**src/rtl/zxw_serial_addsub_pkg.sv**
```systemverilog
`default_nettype none
// +------------------------------------------------------------------+
// | zxw_serial_addsub_pkg                                            |
// | State encoding and sizing helpers for the digit-serial add/sub.  |
// | Rev 1.0                                                          |
// +------------------------------------------------------------------+
package zxw_serial_addsub_pkg;

  localparam logic [1:0] IDLE = 2'd0;
  localparam logic [1:0] RUN  = 2'd1;
  localparam logic [1:0] DONE = 2'd2;

  // Width of a counter that indexes N/K digits; never narrower than 1 bit.
  function automatic int clog2_min1(input int n, input int k);
    int d;
    d = (k > 0) ? (n / k) : 1;
    return (d > 1) ? $clog2(d) : 1;
  endfunction

endpackage
`default_nettype wire

```
**src/rtl/fulladd.sv**
```systemverilog
`default_nettype none
// +------------------------------------------------------------------+
// | fulladd                                                          |
// | One-bit full adder cell.                                         |
// | Rev 1.0                                                          |
// +------------------------------------------------------------------+
module fulladd (
  input  logic cin,
  input  logic x,
  input  logic y,
  output logic s,
  output logic cout
);

  assign s    = x ^ y ^ cin;
  assign cout = (x & y) | (x & cin) | (y & cin);

endmodule
`default_nettype wire

```
**src/rtl/zxw_digit_add.sv**
```systemverilog
`default_nettype none
// +------------------------------------------------------------------+
// | zxw_digit_add                                                    |
// | K-bit ripple adder; also exposes the carry into the top bit.     |
// | Rev 1.0                                                          |
// +------------------------------------------------------------------+
module zxw_digit_add #(
  parameter int K = 1
) (
  input  logic         carryin,
  input  logic [K-1:0] x,
  input  logic [K-1:0] y,
  output logic [K-1:0] s,
  output logic         carryout,
  output logic         c_top
);

  logic [K:0] w_c;

  assign w_c[0] = carryin;

  for (genvar i = 0; i < K; i++) begin : g_bit
    fulladd u_fa (
      .cin  (w_c[i]),
      .x    (x[i]),
      .y    (y[i]),
      .s    (s[i]),
      .cout (w_c[i+1])
    );
  end

  assign carryout = w_c[K];
  assign c_top    = w_c[K-1];

endmodule
`default_nettype wire

```
**src/rtl/zxw_serial_addsub.sv**
```systemverilog
`default_nettype none
// +------------------------------------------------------------------+
// | zxw_serial_addsub                                                |
// | Digit-serial N-bit two's-complement adder/subtractor, K bits/clk.|
// | Rev 1.0                                                          |
// +------------------------------------------------------------------+
module zxw_serial_addsub
  import zxw_serial_addsub_pkg::*;
#(
  parameter int N = 8,
  parameter int K = 1
) (
  input  logic         Clock,
  input  logic         Reset,
  input  logic         Start,
  input  logic         Sub,
  input  logic [N-1:0] x,
  input  logic [N-1:0] y,
  output logic [N-1:0] s,
  output logic         carryout,
  output logic         overflow,
  output logic         Busy,
  output logic         Done
);

  if ((N < 1) || (K < 1) || (K > N) || ((N % ((K < 1) ? 1 : K)) != 0)) begin : g_bad_param
    $error("zxw_serial_addsub: require 1 <= K <= N and N %% K == 0");
  end

  localparam int              C_DIGITS = N / K;
  localparam int              C_CW     = clog2_min1(N, K);
  localparam logic [C_CW-1:0] C_LAST   = C_CW'(C_DIGITS - 1);

  logic [1:0]      r_state;
  logic [N-1:0]    r_a;
  logic [N-1:0]    r_b;
  logic [N-1:0]    r_acc;
  logic            r_c;
  logic [C_CW-1:0] r_cnt;
  logic [N-1:0]    r_s;
  logic            r_co;
  logic            r_ov;

  logic [K-1:0]    w_dsum;
  logic            w_dcout;
  logic            w_ctop;
  logic [N-1:0]    w_acc_next;

  zxw_digit_add #(.K(K)) u_digit (
    .carryin  (r_c),
    .x        (r_a[K-1:0]),
    .y        (r_b[K-1:0]),
    .s        (w_dsum),
    .carryout (w_dcout),
    .c_top    (w_ctop)
  );

  // Sum digits enter at the MSB end, so after N/K steps the LSB digit sits at bit 0.
  if (K == N) begin : g_full_digit
    assign w_acc_next = w_dsum;
  end else begin : g_part_digit
    assign w_acc_next = {w_dsum, r_acc[N-1:K]};
  end

  always_ff @(posedge Clock or posedge Reset) begin
    if (Reset) begin
      r_state <= IDLE;
      r_a     <= '0;
      r_b     <= '0;
      r_acc   <= '0;
      r_c     <= 1'b0;
      r_cnt   <= '0;
      r_s     <= '0;
      r_co    <= 1'b0;
      r_ov    <= 1'b0;
    end else begin
      case (r_state)
        IDLE, DONE: begin
          if (Start) begin
            r_a     <= x;
            r_b     <= y ^ {N{Sub}};
            r_c     <= Sub;
            r_cnt   <= '0;
            r_acc   <= '0;
            r_state <= RUN;
          end else begin
            r_state <= IDLE;
          end
        end
        RUN: begin
          r_acc <= w_acc_next;
          r_a   <= r_a >> K;
          r_b   <= r_b >> K;
          r_c   <= w_dcout;
          r_cnt <= r_cnt + 1'b1;
          // Visible results are only updated once the whole word is formed.
          if (r_cnt == C_LAST) begin
            r_s     <= w_acc_next;
            r_co    <= w_dcout;
            r_ov    <= w_ctop ^ w_dcout;
            r_state <= DONE;
          end
        end
        default: r_state <= IDLE;
      endcase
    end
  end

  assign s        = r_s;
  assign carryout = r_co;
  assign overflow = r_ov;
  assign Busy     = (r_state == RUN);
  assign Done     = (r_state == DONE);

endmodule
`default_nettype wire

```
**config.mk**
```make
export PLATFORM = asap7
export DESIGN_NAME = zxw_serial_addsub
export DESIGN_NICKNAME = d
export VERILOG_FILES = /design/src/rtl/zxw_serial_addsub_pkg.sv /design/src/rtl/fulladd.sv /design/src/rtl/zxw_digit_add.sv /design/src/rtl/zxw_serial_addsub.sv
export SDC_FILE = /design/constraint.sdc
export NUM_CORES = 1
export LEC_CHECK = 0
export BUFFER_PORTS_ARGS = -buffer_cell BUFx2_ASAP7_75t_R
export CORE_ASPECT_RATIO = 0.8
export CORE_UTILIZATION = 55
export CORNER = WC
export DETAILED_ROUTE_END_ITERATION = 8
export PLACE_DENSITY = 0.79
export SETUP_SLACK_MARGIN = 15.0
export SYNTH_ARGS = -nofsm -noshare
export SYNTH_HDL_FRONTEND = slang
export SYNTH_SLANG_ARGS = --single-unit
```
**constraint.sdc**
```tcl
# times in ps, capacitances in fF
create_clock -name Clock -period 1030 [get_ports Clock]
set_input_delay 154.5 -clock Clock [delete_from_list [all_inputs] [get_ports Clock]]
set_output_delay 154.5 -clock Clock [all_outputs]
set_load 10 [all_outputs]
```
==> results.md, run 1 <==
- The fill cell total of the finished layout is 274.
- The count of clock tree sinks is 39.
- The count of unresolved DRC violations after routing is 0.
- The final routed wirelength across all metal layers is 456 um.
- The average cell area after synthesis is 0.162 um^2.
- The count of final setup violators is 0.
- The post-synthesis sequential area ratio is 0.530.
- The final-report hold violation count is 0.
- Among all stages on the critical path, the largest delay is contributed by DFFASRHQNx1_ASAP7_75t_R.
- The final antenna-violating net count is 0.
- In this run the post-CTS setup repair buffer count came out at 0.
- The number of gates resized after CTS is 0.
- The minimum setup slack in the final design is 334 ps.
- The growth of design area from synthesis to finish is 18.0%.
- The mean routed wirelength per cell is 1.61 um.
- Detailed routing inserted a total of 1794 vias.
- In the global route stage, overall resource usage came out at 0.0700.
- The area enclosed by the die boundary is 83.4 um^2.
- The number of synthesis warnings is 1.
- The nature of the critical path startpoint is a flip-flop.
- The overall die width is 9.96 um.
- The half-perimeter wire length after detailed placement is 335 um.
- The final setup skew is 9.26 ps.
- The synthesized design contains 39 register bits.
- The H-tree depth is 2.
- In this run the worst hold path is classified as reg -> reg.
- The root buffer cell chosen for the clock tree is BUFx2_ASAP7_75t_R.
- In the final layout, the share of cells above drive strength 1 is 0.253.
- The biggest cell delay along the critical path is 168 ps.
- The maximum VDD drop is 2.24 mV.
- The area inside the core boundary is 49.0 um^2.
- The number of search-and-repair iterations in the first detailed-routing pass is 4.
- Setup repair after global routing left no endpoint under its margin.
- The final total negative setup slack is 0 ps.
- The cell row count is 23.
- The first global-routing pass estimated 738 um of wire.
- The signal on the critical path passes through INVx2, NAND2x2, INVx2, BUFx2.
- The via count of the first global-routing pass is 1700.
- The count of buffers added on input and output ports is 31.
- The number of max-slew violations in the final report is 0.
- For this design the static power due to leakage is 0.264 uW.
- The largest net degree at the start of global routing is 40.
- The count of hold-fix buffers inserted at cts is 0.
- The areal power density over the cells is 5530 nW/um^2.
- The floorplan step set the die height to 8.37 um.
- After clock tree synthesis, the clock-pin slew on the worst setup and hold paths is 53 ps.
- The power consumption is 182 uW.
- The ratio of final minimum period to clock period is 0.676.
- For this block, the initial DRC count from the detailed router was 33.
- Pin placement for this block handled 32 I/O pins.
- The global placer's final weighted congestion is 0.530.
- The cell area that synthesis handed to floorplanning was 27.9 um^2.
- The worst-case headroom to the max-slew limit is 0.199.
- The endpoint arrival time on the critical path is 542 ps.
- After synthesis, the netlist uses 29 different library cells.
- The minimum clock period is 696 ps.
- For the pin with the worst max-slew slack, the measured transition is 256 ps.
- The sum of overflow across all layers after global routing is 0.
- In this run the worst path has a maximum fanout of 21.
- For the worst setup path, the data required time is 876 ps.
- For this run, the post-layout net count is 258.
- The flow ran to the end, and the final reports show no timing, DRC or antenna violations.
- The cell count after synthesis is 172.
- The total clock buffers created by CTS is 5.
- The post-place setup slack is 436 ps.
- The nature of the critical path endpoint is an output port.
- The clock passes through at most 2 buffers.
- The number of antenna cells inserted is 0.
- By instance count, the cell type seen most on the critical path is INVx2_ASAP7_75t_R.
- The tool flagged a number of max-cap violations equal to 0.
- The start-to-end type of the worst setup path is reg -> out.
- The maximum clock frequency is 1.44 GHz.
- The clock tree from TritonCTS is built.
- The via density per instance is 6.34.
- For this configuration, the core starts out at a cell density of 0.570.
- Clock latency on the worst-skew pair, taken at its later pin, is 78 ps.
[cells in the final DEF, fill, tap and decap left out]
master and n:
AND2x2_ASAP7_75t_R 1, AND2x4_ASAP7_75t_R 1, AND3x1_ASAP7_75t_R 9, AND4x1_ASAP7_75t_R 9
AO21x1_ASAP7_75t_R 10, AO221x1_ASAP7_75t_R 7, AO221x2_ASAP7_75t_R 1, AO31x2_ASAP7_75t_R 1
AO32x1_ASAP7_75t_R 9, AOI21x1_ASAP7_75t_R 10, BUFx10_ASAP7_75t_R 1, BUFx2_ASAP7_75t_R 37
BUFx8_ASAP7_75t_R 1, DFFASRHQNx1_ASAP7_75t_R 39, FAx1_ASAP7_75t_R 1, INVx1_ASAP7_75t_R 31
INVx2_ASAP7_75t_R 3, INVx8_ASAP7_75t_R 1, NAND2x2_ASAP7_75t_R 1, NOR3x1_ASAP7_75t_R 1
OA21x2_ASAP7_75t_R 2, OA31x2_ASAP7_75t_R 1, OAI21x1_ASAP7_75t_R 1, OAI22x1_ASAP7_75t_R 7
OR3x1_ASAP7_75t_R 2, OR4x1_ASAP7_75t_R 2, TIEHIx1_ASAP7_75t_R 39, XOR2x2_ASAP7_75t_R 9
[worst paths after layout]
check                                             from  slack (ps)  depth (start not counted)                    to
worst max-delay path            r_state[0]$_DFFE_PP0P_         334                          4                  Busy
worst min-delay path                  s[7]$_DFFE_PP0P_          83                          1      s[7]$_DFFE_PP0P_
worst max register to register  r_state[0]$_DFFE_PP0P_         534                          3    r_a[7]$_DFFE_PP0P_
worst min register to register        s[7]$_DFFE_PP0P_          83                          1      s[7]$_DFFE_PP0P_
max in group asynchronous                        Reset         835                          2    r_b[2]$_DFFE_PP0P_
min in group asynchronous                        Reset         127                          2  overflow$_DFFE_PP0P_
[worst max-delay path, delay by kind of cell (launching register included)]
| kind | cells | cell delay (ps) |
|---|---|---|
| buffers and inverters | 3 | 208 |
| flip-flops | 1 | 168 |
| AND/OR/NAND/NOR | 1 | 79 |
[cell type report]
| type | instances | area [um^2] | area share |
|---|---|---|---|
| Inverter | 35 | 1.68 | 0.0509 |
| Multi-Input combinational cell | 85 | 10.3 | 0.314 |
| Sequential cell | 39 | 14.8 | 0.449 |
| Tap cell | 46 | 1.34 | 0.0407 |
| Timing Repair Buffer | 32 | 2.33 | 0.0709 |
| Clock buffer | 7 | 0.744 | 0.0226 |
| Tie cell | 39 | 1.71 | 0.0518 |
[logic make-up (layout without fill, tap and decap cells)]
logic type	count (synthesis)	count (layout)	share of synthesized area
buf+inv	47	74	0.0982
flops	39	39	0.530
other cells	1	39	0.00157
xor+xnor	9	9	0.0517
simple gates	26	26	0.0940
fa+ha+maj	1	1	0.00731
compound gates	49	49	0.217
[through the flow]
step           area (um^2)  hold slack [ps]  instances   util
2_1_floorplan         29.6             80.6        210      -
4_1_cts               32.9             83.8        283  0.672
5_1_grt               32.9             85.1        283  0.672
6_report              32.9             83.1        283  0.672
3_5_place_dp          32.2             85.0        276  0.657
3_3_place_gp          32.2             84.1        276  0.657
[state kept, by name, summed over array words and instances (netlist names), 2 cells and up]
signal / count
s: 8
r_acc: 7
r_b: 8
r_a: 8
r_state: 2
r_cnt: 3
[Yosys cell counts (all sizes together)]
library cell	n	area (um^2)
AND2	2	0.233
AND3	9	0.787
AND4	9	0.919
AO21	10	0.875
AO221	8	1.18
AO31	1	0.233
AO32	9	1.05
AOI21	10	1.17
BUF	12	1.08
DFFASRHQN	39	14.8
FA	1	0.204
INV	35	1.66
NAND2	1	0.146
NOR3	1	0.160
OA21	2	0.204
OA31	1	0.219
OAI21	1	0.117
OAI22	7	1.02
OR3	2	0.175
OR4	2	0.204
TIEHI	1	0.0437
XOR2	9	1.44
[power breakdown]
part	total (uW)	internal [uW]	leakage, uW	switching (uW)
sequential	70.8	58.1	0.0901	12.6
combinational	91.0	34.1	0.162	56.7
clock	20.2	9.62	0.0123	10.6
[per-layer routing]
metal	up-vias	GRT usage	wire length [um]
M1	681	-	-
M2	961	0.151	165
M3	129	0.141	219
M4	23	0.0259	49
M5	0	0.0258	22
M6	0	0	0
M7	-	0	0
No activity file was read; power rests on OpenSTA's default activity.
==> run 2, diff against run 1 <==
Clock period 1030 ps to 662 ps, I/O delays scaled along.
==> results.md, run 2 (synthesized netlist as in run 1, its figures left out) <==
- The run finished with clean final reports.
- The count of vias placed by the detailed router is 1868.
- The detailed router finished its first iteration with 49 violations.
- The via count of the first global-routing pass is 1765.
- The global router's overall resource usage is 0.0751.
- The number of gates resized after CTS is 0.
- In this run, post-CTS hold repair placed 0 buffers.
- For this run, the slowest stage of the critical path takes 109 ps.
- Walking the worst path, the cells encountered are INVx2, NAND2x2, INVx2, BUFx2.
- Entering global routing, the biggest net connects 40 pins.
- The count of final setup violators is 0.
- The leakage power figure is 0.264 uW.
- The maximum VDD drop is 3.52 mV.
- The area inside the core boundary is 49.0 um^2.
- Data on the critical path arrives at its endpoint at 435 ps.
- The maximum clock frequency is 1.87 GHz.
- The clock transition time at the flip-flop clock pins of the worst setup and hold paths is 51 ps.
- The total clock buffers created by CTS is 5.
- In the finished design, the share of the clock period the worst path needs comes to 0.806.
- The global-route wire length before repair is 784 um.
- The library cell used most frequently in the layout, excluding fill and tap cells, is BUFx2_ASAP7_75t_R.
- The die span in y is 8.37 um.
- The reported max-cap violation count is 0.
- The sum of overflow across all layers after global routing is 0.
- In the routed design, unresolved DRC markers number 0.
- The count of buffers added on input and output ports is 31.
- The final-report hold violation count is 0.
- The smallest clock period supported by the final layout is computed as 534 ps.
- The die covers 83.4 um^2.
- The growth of design area from synthesis to finish is 18.1%.
- STA classifies the critical path startpoint as a flip-flop.
- The clock tree from TritonCTS is built.
- The sequential cells in the finished layout cover a total of 14.8 um^2.
- The areal power density over the cells is 8560 nW/um^2.
- The post-place setup slack is 225 ps.
- For the pin with the worst max-slew slack, the measured transition is 251 ps.
- The capture point of the worst reg-to-reg path is r_a[3]$_DFFE_PP0P_.
- For this design, the slowest cell found on the critical path is DFFASRHQNx1_ASAP7_75t_R.
- The clock arrives with 7.75 ps of skew.
- The number of search-and-repair iterations in the first detailed-routing pass is 3.
- The clock insertion delay at the later pin of the skew report is 77 ps.
- The top fanout value on the critical path is 21.
- The mean routed wirelength per cell is 1.64 um.
- The number of top-level design ports is 32.
- The worst setup path is captured at an output port.
- Summed over all nets, the half-perimeter wirelength after detailed placement is 345 um.
- After layout, the design draws a total of 282 uW.
- The most common cell type on the critical path is INVx2_ASAP7_75t_R.
- Summed over all layers, the routed wires come to 466 um.
- The count of clock tree sinks is 39.
- Setup repair after global routing left no endpoint under its margin.
- The fill cell total of the finished layout is 250.
- In the routed layout, each cell is associated on average with a via count of 6.55.
- Following the worst setup path forward leads to its endpoint at Busy.
- The worst reg2reg path depth is 3.
- The launching point of the worst reg2reg path is r_state[1]$_DFFE_PP0P_.
- The root buffer cell is BUFx2_ASAP7_75t_R.
- The cell row count is 23.
- The number of antenna diodes in the final layout is 0.
- The critical path is of the reg -> out type.
- In the final layout, the multi-input gates occupy 10.3 um^2.
- The library cells used most frequently in the layout, excluding fill and tap cells, are 40 x BUFx2_ASAP7_75t_R, 39 x DFFASRHQNx1_ASAP7_75t_R, 39 x TIEHIx1_ASAP7_75t_R.
- The standard cell area after detailed placement is 32.3 um^2.
- For this run, the share of the core covered by cells in the final layout is 0.673.
- In this run the register-to-register setup slack is 222 ps.
- The H-tree depth is 2.
- Setup total negative slack on the finished layout was measured at 0 ps.
- Routability-driven placement finished with a final weighted congestion of 0.522.
- Of the cells placed in the final design, the portion with a size suffix greater than 1 is 0.259.
- The initial utilization of the core area, before any placement, comes to 0.570.
- Headroom to the max-slew limit came out at 0.216.
- Buffers added to address setup during post-CTS repair amount to 0.
- For the worst setup path, the data required time is 563 ps.
- The area of all placed cells without fillers is 33.0 um^2.
- The number of nets in the layout is 259.
- The tightest min-delay check is of the in -> reg type.
- Across all setup checks in the final design, the least slack found is 128 ps.
- The number of max-slew violations in the final report is 0.
- The worst setup path startpoint is r_state[0]$_DFFE_PP0P_.
- The final antenna-violating net count is 0.
- The die is 9.96 um wide.
- The buffer levels on the longest clock path is 2.
==> run 2: cell types whose count changed in the layout (fill, tap and decap cells not counted) <==
cell,before,now
BUFx2_ASAP7_75t_R,37,40
BUFx8_ASAP7_75t_R,1,0
==> run 2: how the worst min path moves through the flow <==
stage	start	to	slack [ps]	cells past startpoint
6_report	x[7]	r_a[7]$_DFFE_PP0P_	49	2
5_1_grt	x[7]	r_a[7]$_DFFE_PP0P_	40	2
4_1_cts	x[7]	r_a[7]$_DFFE_PP0P_	46	2
3_5_place_dp	r_acc[1]$_DFFE_PP0P_	r_acc[1]$_DFFE_PP0P_	85	1
3_3_place_gp	s[3]$_DFFE_PP0P_	s[3]$_DFFE_PP0P_	84	1
2_1_floorplan	r_acc[1]$_DFFE_PP0P_	r_acc[1]$_DFFE_PP0P_	81	1
==> run 2: power breakdown <==
part	switching (uW)	internal [uW]
Clock	16.3	13.3
Combinational	90.5	53.4
Sequential	18.0	90.5
==> run 2: critical path, delay by kind of cell, from the launching register on <==
family / cells / cell delay [ps]
buffers and inverters: 3 / 185
DFF: 1 / 109
and+or+nand+nor: 1 / 60
==> run 2: per-layer routing <==
layer	routed length (um)	track usage	vias up
M4	47	0.0274	25
M1	-	-	684
M3	227	0.143	137
M7	0	0	-
M2	170	0.171	1022
M6	0	0	0
M5	20	0.0284	0
==> run 2: final cells by class <==
class	instances	share of cell area
sequential	39	0.448
multi-input combinational	85	0.314
timing repair buffer	33	0.0730
tie	39	0.0517
inverter	35	0.0509
tap	46	0.0407
clock buffer	8	0.0217
==> run 2: stage by stage <==
step                      std cells  hold WS [ps]
after global placement          277          84.1
after CTS                       285          45.7
after detailed placement        277          84.9
after floorplan                 210          80.6
final                           285          48.9
after global routing            285          40.0
==> run 3, diff against run 2 <==
Settings changed: ABC_AREA set to 1, CORE_UTILIZATION 55 to 53, PLACE_DENSITY 0.79 to 0.78.
Clock period 662 ps to 465 ps, I/O delays scaled along.
==> results.md, run 3 <==
- The run finished with clean final reports.
- In this run the worst path has a maximum fanout of 4.
- The share of total power dissipated in combinational logic is 0.577.
- The number of antenna cells inserted is 0.
- The endpoint with the worst hold slack is r_a[0]$_DFFE_PP0P_.
- Setup repair after global routing left no endpoint under its margin.
- The beginning of the worst hold path is x[0].
- The final setup skew is 9.40 ps.
- The share of total power dissipated in sequential elements is 0.325.
- In this run the register-to-register setup slack is 53 ps.
- The number of search-and-repair iterations in the first detailed-routing pass is 3.
- The via count of the first global-routing pass is 1897.
- Of the available clock period, the critical path in the final layout requires 0.893.
- The largest area contributor in the netlist is DFFASRHQNx1_ASAP7_75t_R.
- The worst-case headroom to the max-slew limit is 0.175.
- The average cell area after synthesis is 0.157 um^2.
- The first routing iteration left 21 violations.
- VDD sags by at most 3.60 mV.
- The area share of the largest cell type after synthesis is 0.443.
- Synthesis inferred 39 register bits.
- The H-tree depth is 2.
- The nature of the critical path startpoint is a flip-flop.
- The tree is rooted in a BUFx2_ASAP7_75t_R.
- The count of unresolved DRC violations after routing is 0.
- The M2 layer usage reported by global route is 0.149.
- The share of total power in the clock network is 0.099.
- The number of cells on the worst reg-to-reg path is 4.
- Global routing finished with a remaining overflow of 0.
- Entering global routing, the biggest net connects 40 pins.
- The post-CTS setup repair buffer count is 0.
- The buffer levels on the longest clock path is 2.
- The starting utilization of the core area is 0.562.
- The number of nets in the layout is 311.
- The cell area that synthesis handed to floorplanning was 33.4 um^2.
- Across the run, the number of max-cap violations was 0.
- The count of vias placed by the detailed router is 1961.
- The required time at the endpoint of the critical path is 395 ps.
- The power consumption is 449 uW.
- The worst hold path depth is 3.
- After filler insertion, the fill cell instance count of the layout stands at 302.
- The library cell with the highest instance count after synthesis is NAND2x1_ASAP7_75t_R.
- The growth of design area from synthesis to finish is 17.0%.
- The capture point of the worst reg-to-reg path is r_acc[2]$_DFFE_PP0P_.
- The number of library cell types mapped by synthesis is 27.
- The endpoint arrival time on the critical path is 346 ps.
- The region available for standard cell placement spans 59.4 um^2.
- The global placer's final weighted congestion is 0.500.
- The floorplan step set the die width to 10.9 um.
- The fraction of power spent switching nets is 0.498.
- The post-synthesis sequential area ratio is 0.443.
- The via density per instance is 5.75.
- The final routed wirelength across all metal layers is 495 um.
- In the post-synthesis netlist, the biggest area contributors are DFFASRHQNx1_ASAP7_75t_R 44%, NAND3x1_ASAP7_75t_R 12%, NAND2x1_ASAP7_75t_R 11%.
- For this run, the number of Yosys warnings is 1.
- In this run the remaining antenna-violating nets after routing total 0.
- The number of port buffers is 31.
- Clock latency on the worst-skew pair, taken at its later pin, is 83 ps.
- The count of clock tree sinks is 39.
- The most used flip-flop cell after synthesis is DFFASRHQNx1_ASAP7_75t_R.
- The library cell used most frequently in the layout, excluding fill and tap cells, is BUFx2_ASAP7_75t_R.
- The routing usage on M4 is 0.0342.
- The mean routed wirelength per cell is 1.45 um.
- The number of hold buffers added after CTS was 0.
- In this run the most used layer during global routing was M2.
- By count the netlist is led by 41 x NAND2x1_ASAP7_75t_R, 39 x DFFASRHQNx1_ASAP7_75t_R, 37 x INVx1_ASAP7_75t_R, 25 x NAND3x1_ASAP7_75t_R, 10 x OAI21x1_ASAP7_75t_R.
- The launching point of the worst reg2reg path is r_state[0]$_DFFE_PP0P_.
- The setup path with the least slack is of type reg -> out.
- The minimum setup slack in the final design is 49.5 ps.
- Subtracting the final worst setup slack from the clock period gives 415 ps.
- The die span in y is 9.10 um.
- The number of top-level design ports is 32.
- The final-report hold violation count is 0.
- For this run, the total global-route usage over all layers was measured as 0.0674.
- The signal on the critical path passes through INVx2, NOR2x2, BUFx2.
- The largest individual stage delay along the critical path comes from the cell DFFASRHQNx1_ASAP7_75t_R.
- For this run, the slowest stage of the critical path takes 132 ps.
- The clock tree from TritonCTS is built.
- The M3 capacity usage during global routing is 0.124.
- Timing analysis after detailed placement gives a worst setup slack of 61.1 ps.
- The global-route wire length before repair is 838 um.
- Internal power comes to 225 uW.
- The cell row count is 25.
- The nature of the critical path endpoint is an output port.
- The final total negative setup slack is 0 ps.
- The top cell types in the final layout, fill and taps aside, are 47 x BUFx2_ASAP7_75t_R, 41 x NAND2x1_ASAP7_75t_R, 39 x DFFASRHQNx1_ASAP7_75t_R, 39 x TIEHIx1_ASAP7_75t_R, 36 x INVx1_ASAP7_75t_R.
- Detailed placement finished with a half-perimeter wire length of 362 um.
- Of all flip-flops after synthesis, the portion carrying an async set or reset was 1.00.
- The area enclosed by the die boundary is 98.9 um^2.
- The cell count after synthesis is 212.
- Setup violations remaining at the end of the flow were counted as 0.
- The areal power density over the cells is 11500 nW/um^2.
- The slew at the pin closest to its max-slew limit is 264 ps.
- For this design the static power due to leakage is 0.299 uW.
- Post-CTS repair changed the size of 0 cells.
- The clock transition time at the flip-flop clock pins of the worst setup and hold paths is 61 ps.
- The layout cell share with drive strength beyond 1 is 0.258.
- TritonCTS created 5 clock buffers.
- Static timing analysis puts the maximum clock frequency at 2.41 GHz.
- The worst hold path belongs to the class in -> reg.
- The number of max-slew violations in the final report is 0.
- The total net switching power is 224 uW.
run 3: area by class of cell:
| type | instances | area (um^2) | area share |
|---|---|---|---|
| Sequential cell | 39 | 14.8 | 0.378 |
| Clock buffer | 6 | 0.569 | 0.0146 |
| Multi-Input combinational cell | 121 | 15.2 | 0.389 |
| Tie cell | 39 | 1.71 | 0.0437 |
| Tap cell | 50 | 1.46 | 0.0373 |
| Timing Repair Buffer | 44 | 3.35 | 0.0858 |
| Clock inverter | 2 | 0.175 | 0.00448 |
| Inverter | 40 | 1.84 | 0.0470 |
run 3: worst max-delay path by stage:
stage	start	end
2_1_floorplan	r_state[0]$_DFFE_PP0P_	s[3]$_DFFE_PP0P_
3_3_place_gp	r_state[0]$_DFFE_PP0P_	r_acc[1]$_DFFE_PP0P_
3_5_place_dp	r_state[0]$_DFFE_PP0P_	r_b[7]$_DFFE_PP0P_
4_1_cts	r_state[1]$_DFFE_PP0P_	Busy
5_1_grt	r_state[1]$_DFFE_PP0P_	Busy
6_report	r_state[1]$_DFFE_PP0P_	Busy
run 3: worst max-delay path: cells and delay by family, from the launching register on:
family,cells,cell delay [ps]
flip-flops,1,132
buffers and inverters,2,99
AND/OR/NAND/NOR,1,29
run 3: stage by stage:
stage           util  cell area (um^2)  hold WS (ps)  std cells
2_1_floorplan      -              35.1          75.4        250
3_5_place_dp   0.638              37.9          84.4        327
6_report       0.658              39.1          9.75        341
4_1_cts        0.650              38.6          2.22        335
3_3_place_gp   0.638              37.9          84.4        327
5_1_grt        0.658              39.1         0.836        341
run 3: power groups by stage:
stage / Combinational [uW] / Clock [uW] / Sequential, uW
5_1_grt: 272 / 47.5 / 148
3_3_place_gp: 257 / 0 / 148
4_1_cts: 260 / 45.4 / 146
6_report: 259 / 44.4 / 146
3_5_place_dp: 259 / 0 / 148
2_1_floorplan: 247 / 0 / 144
run 3: logic make-up (layout without fill, tap and decap cells):
group / count (synthesis) / count (layout) / synth area share
flops: 39 / 39 / 0.443
other cells: 1 / 39 / 0.00131
fa+ha+maj: 1 / 1 / 0.00611
simple gates: 80 / 80 / 0.283
buf+inv: 51 / 92 / 0.101
xor+xnor: 10 / 10 / 0.0480
compound gates: 30 / 30 / 0.118
run 3: metal layers:
metal	vias to the layer above	part of all wire	routed length, um
M1	772	-	-
M2	1069	0.40	198
M3	104	0.47	231
M4	16	0.097	48
M5	0	0.030	15
M6	0	0	0
M7	-	0	0
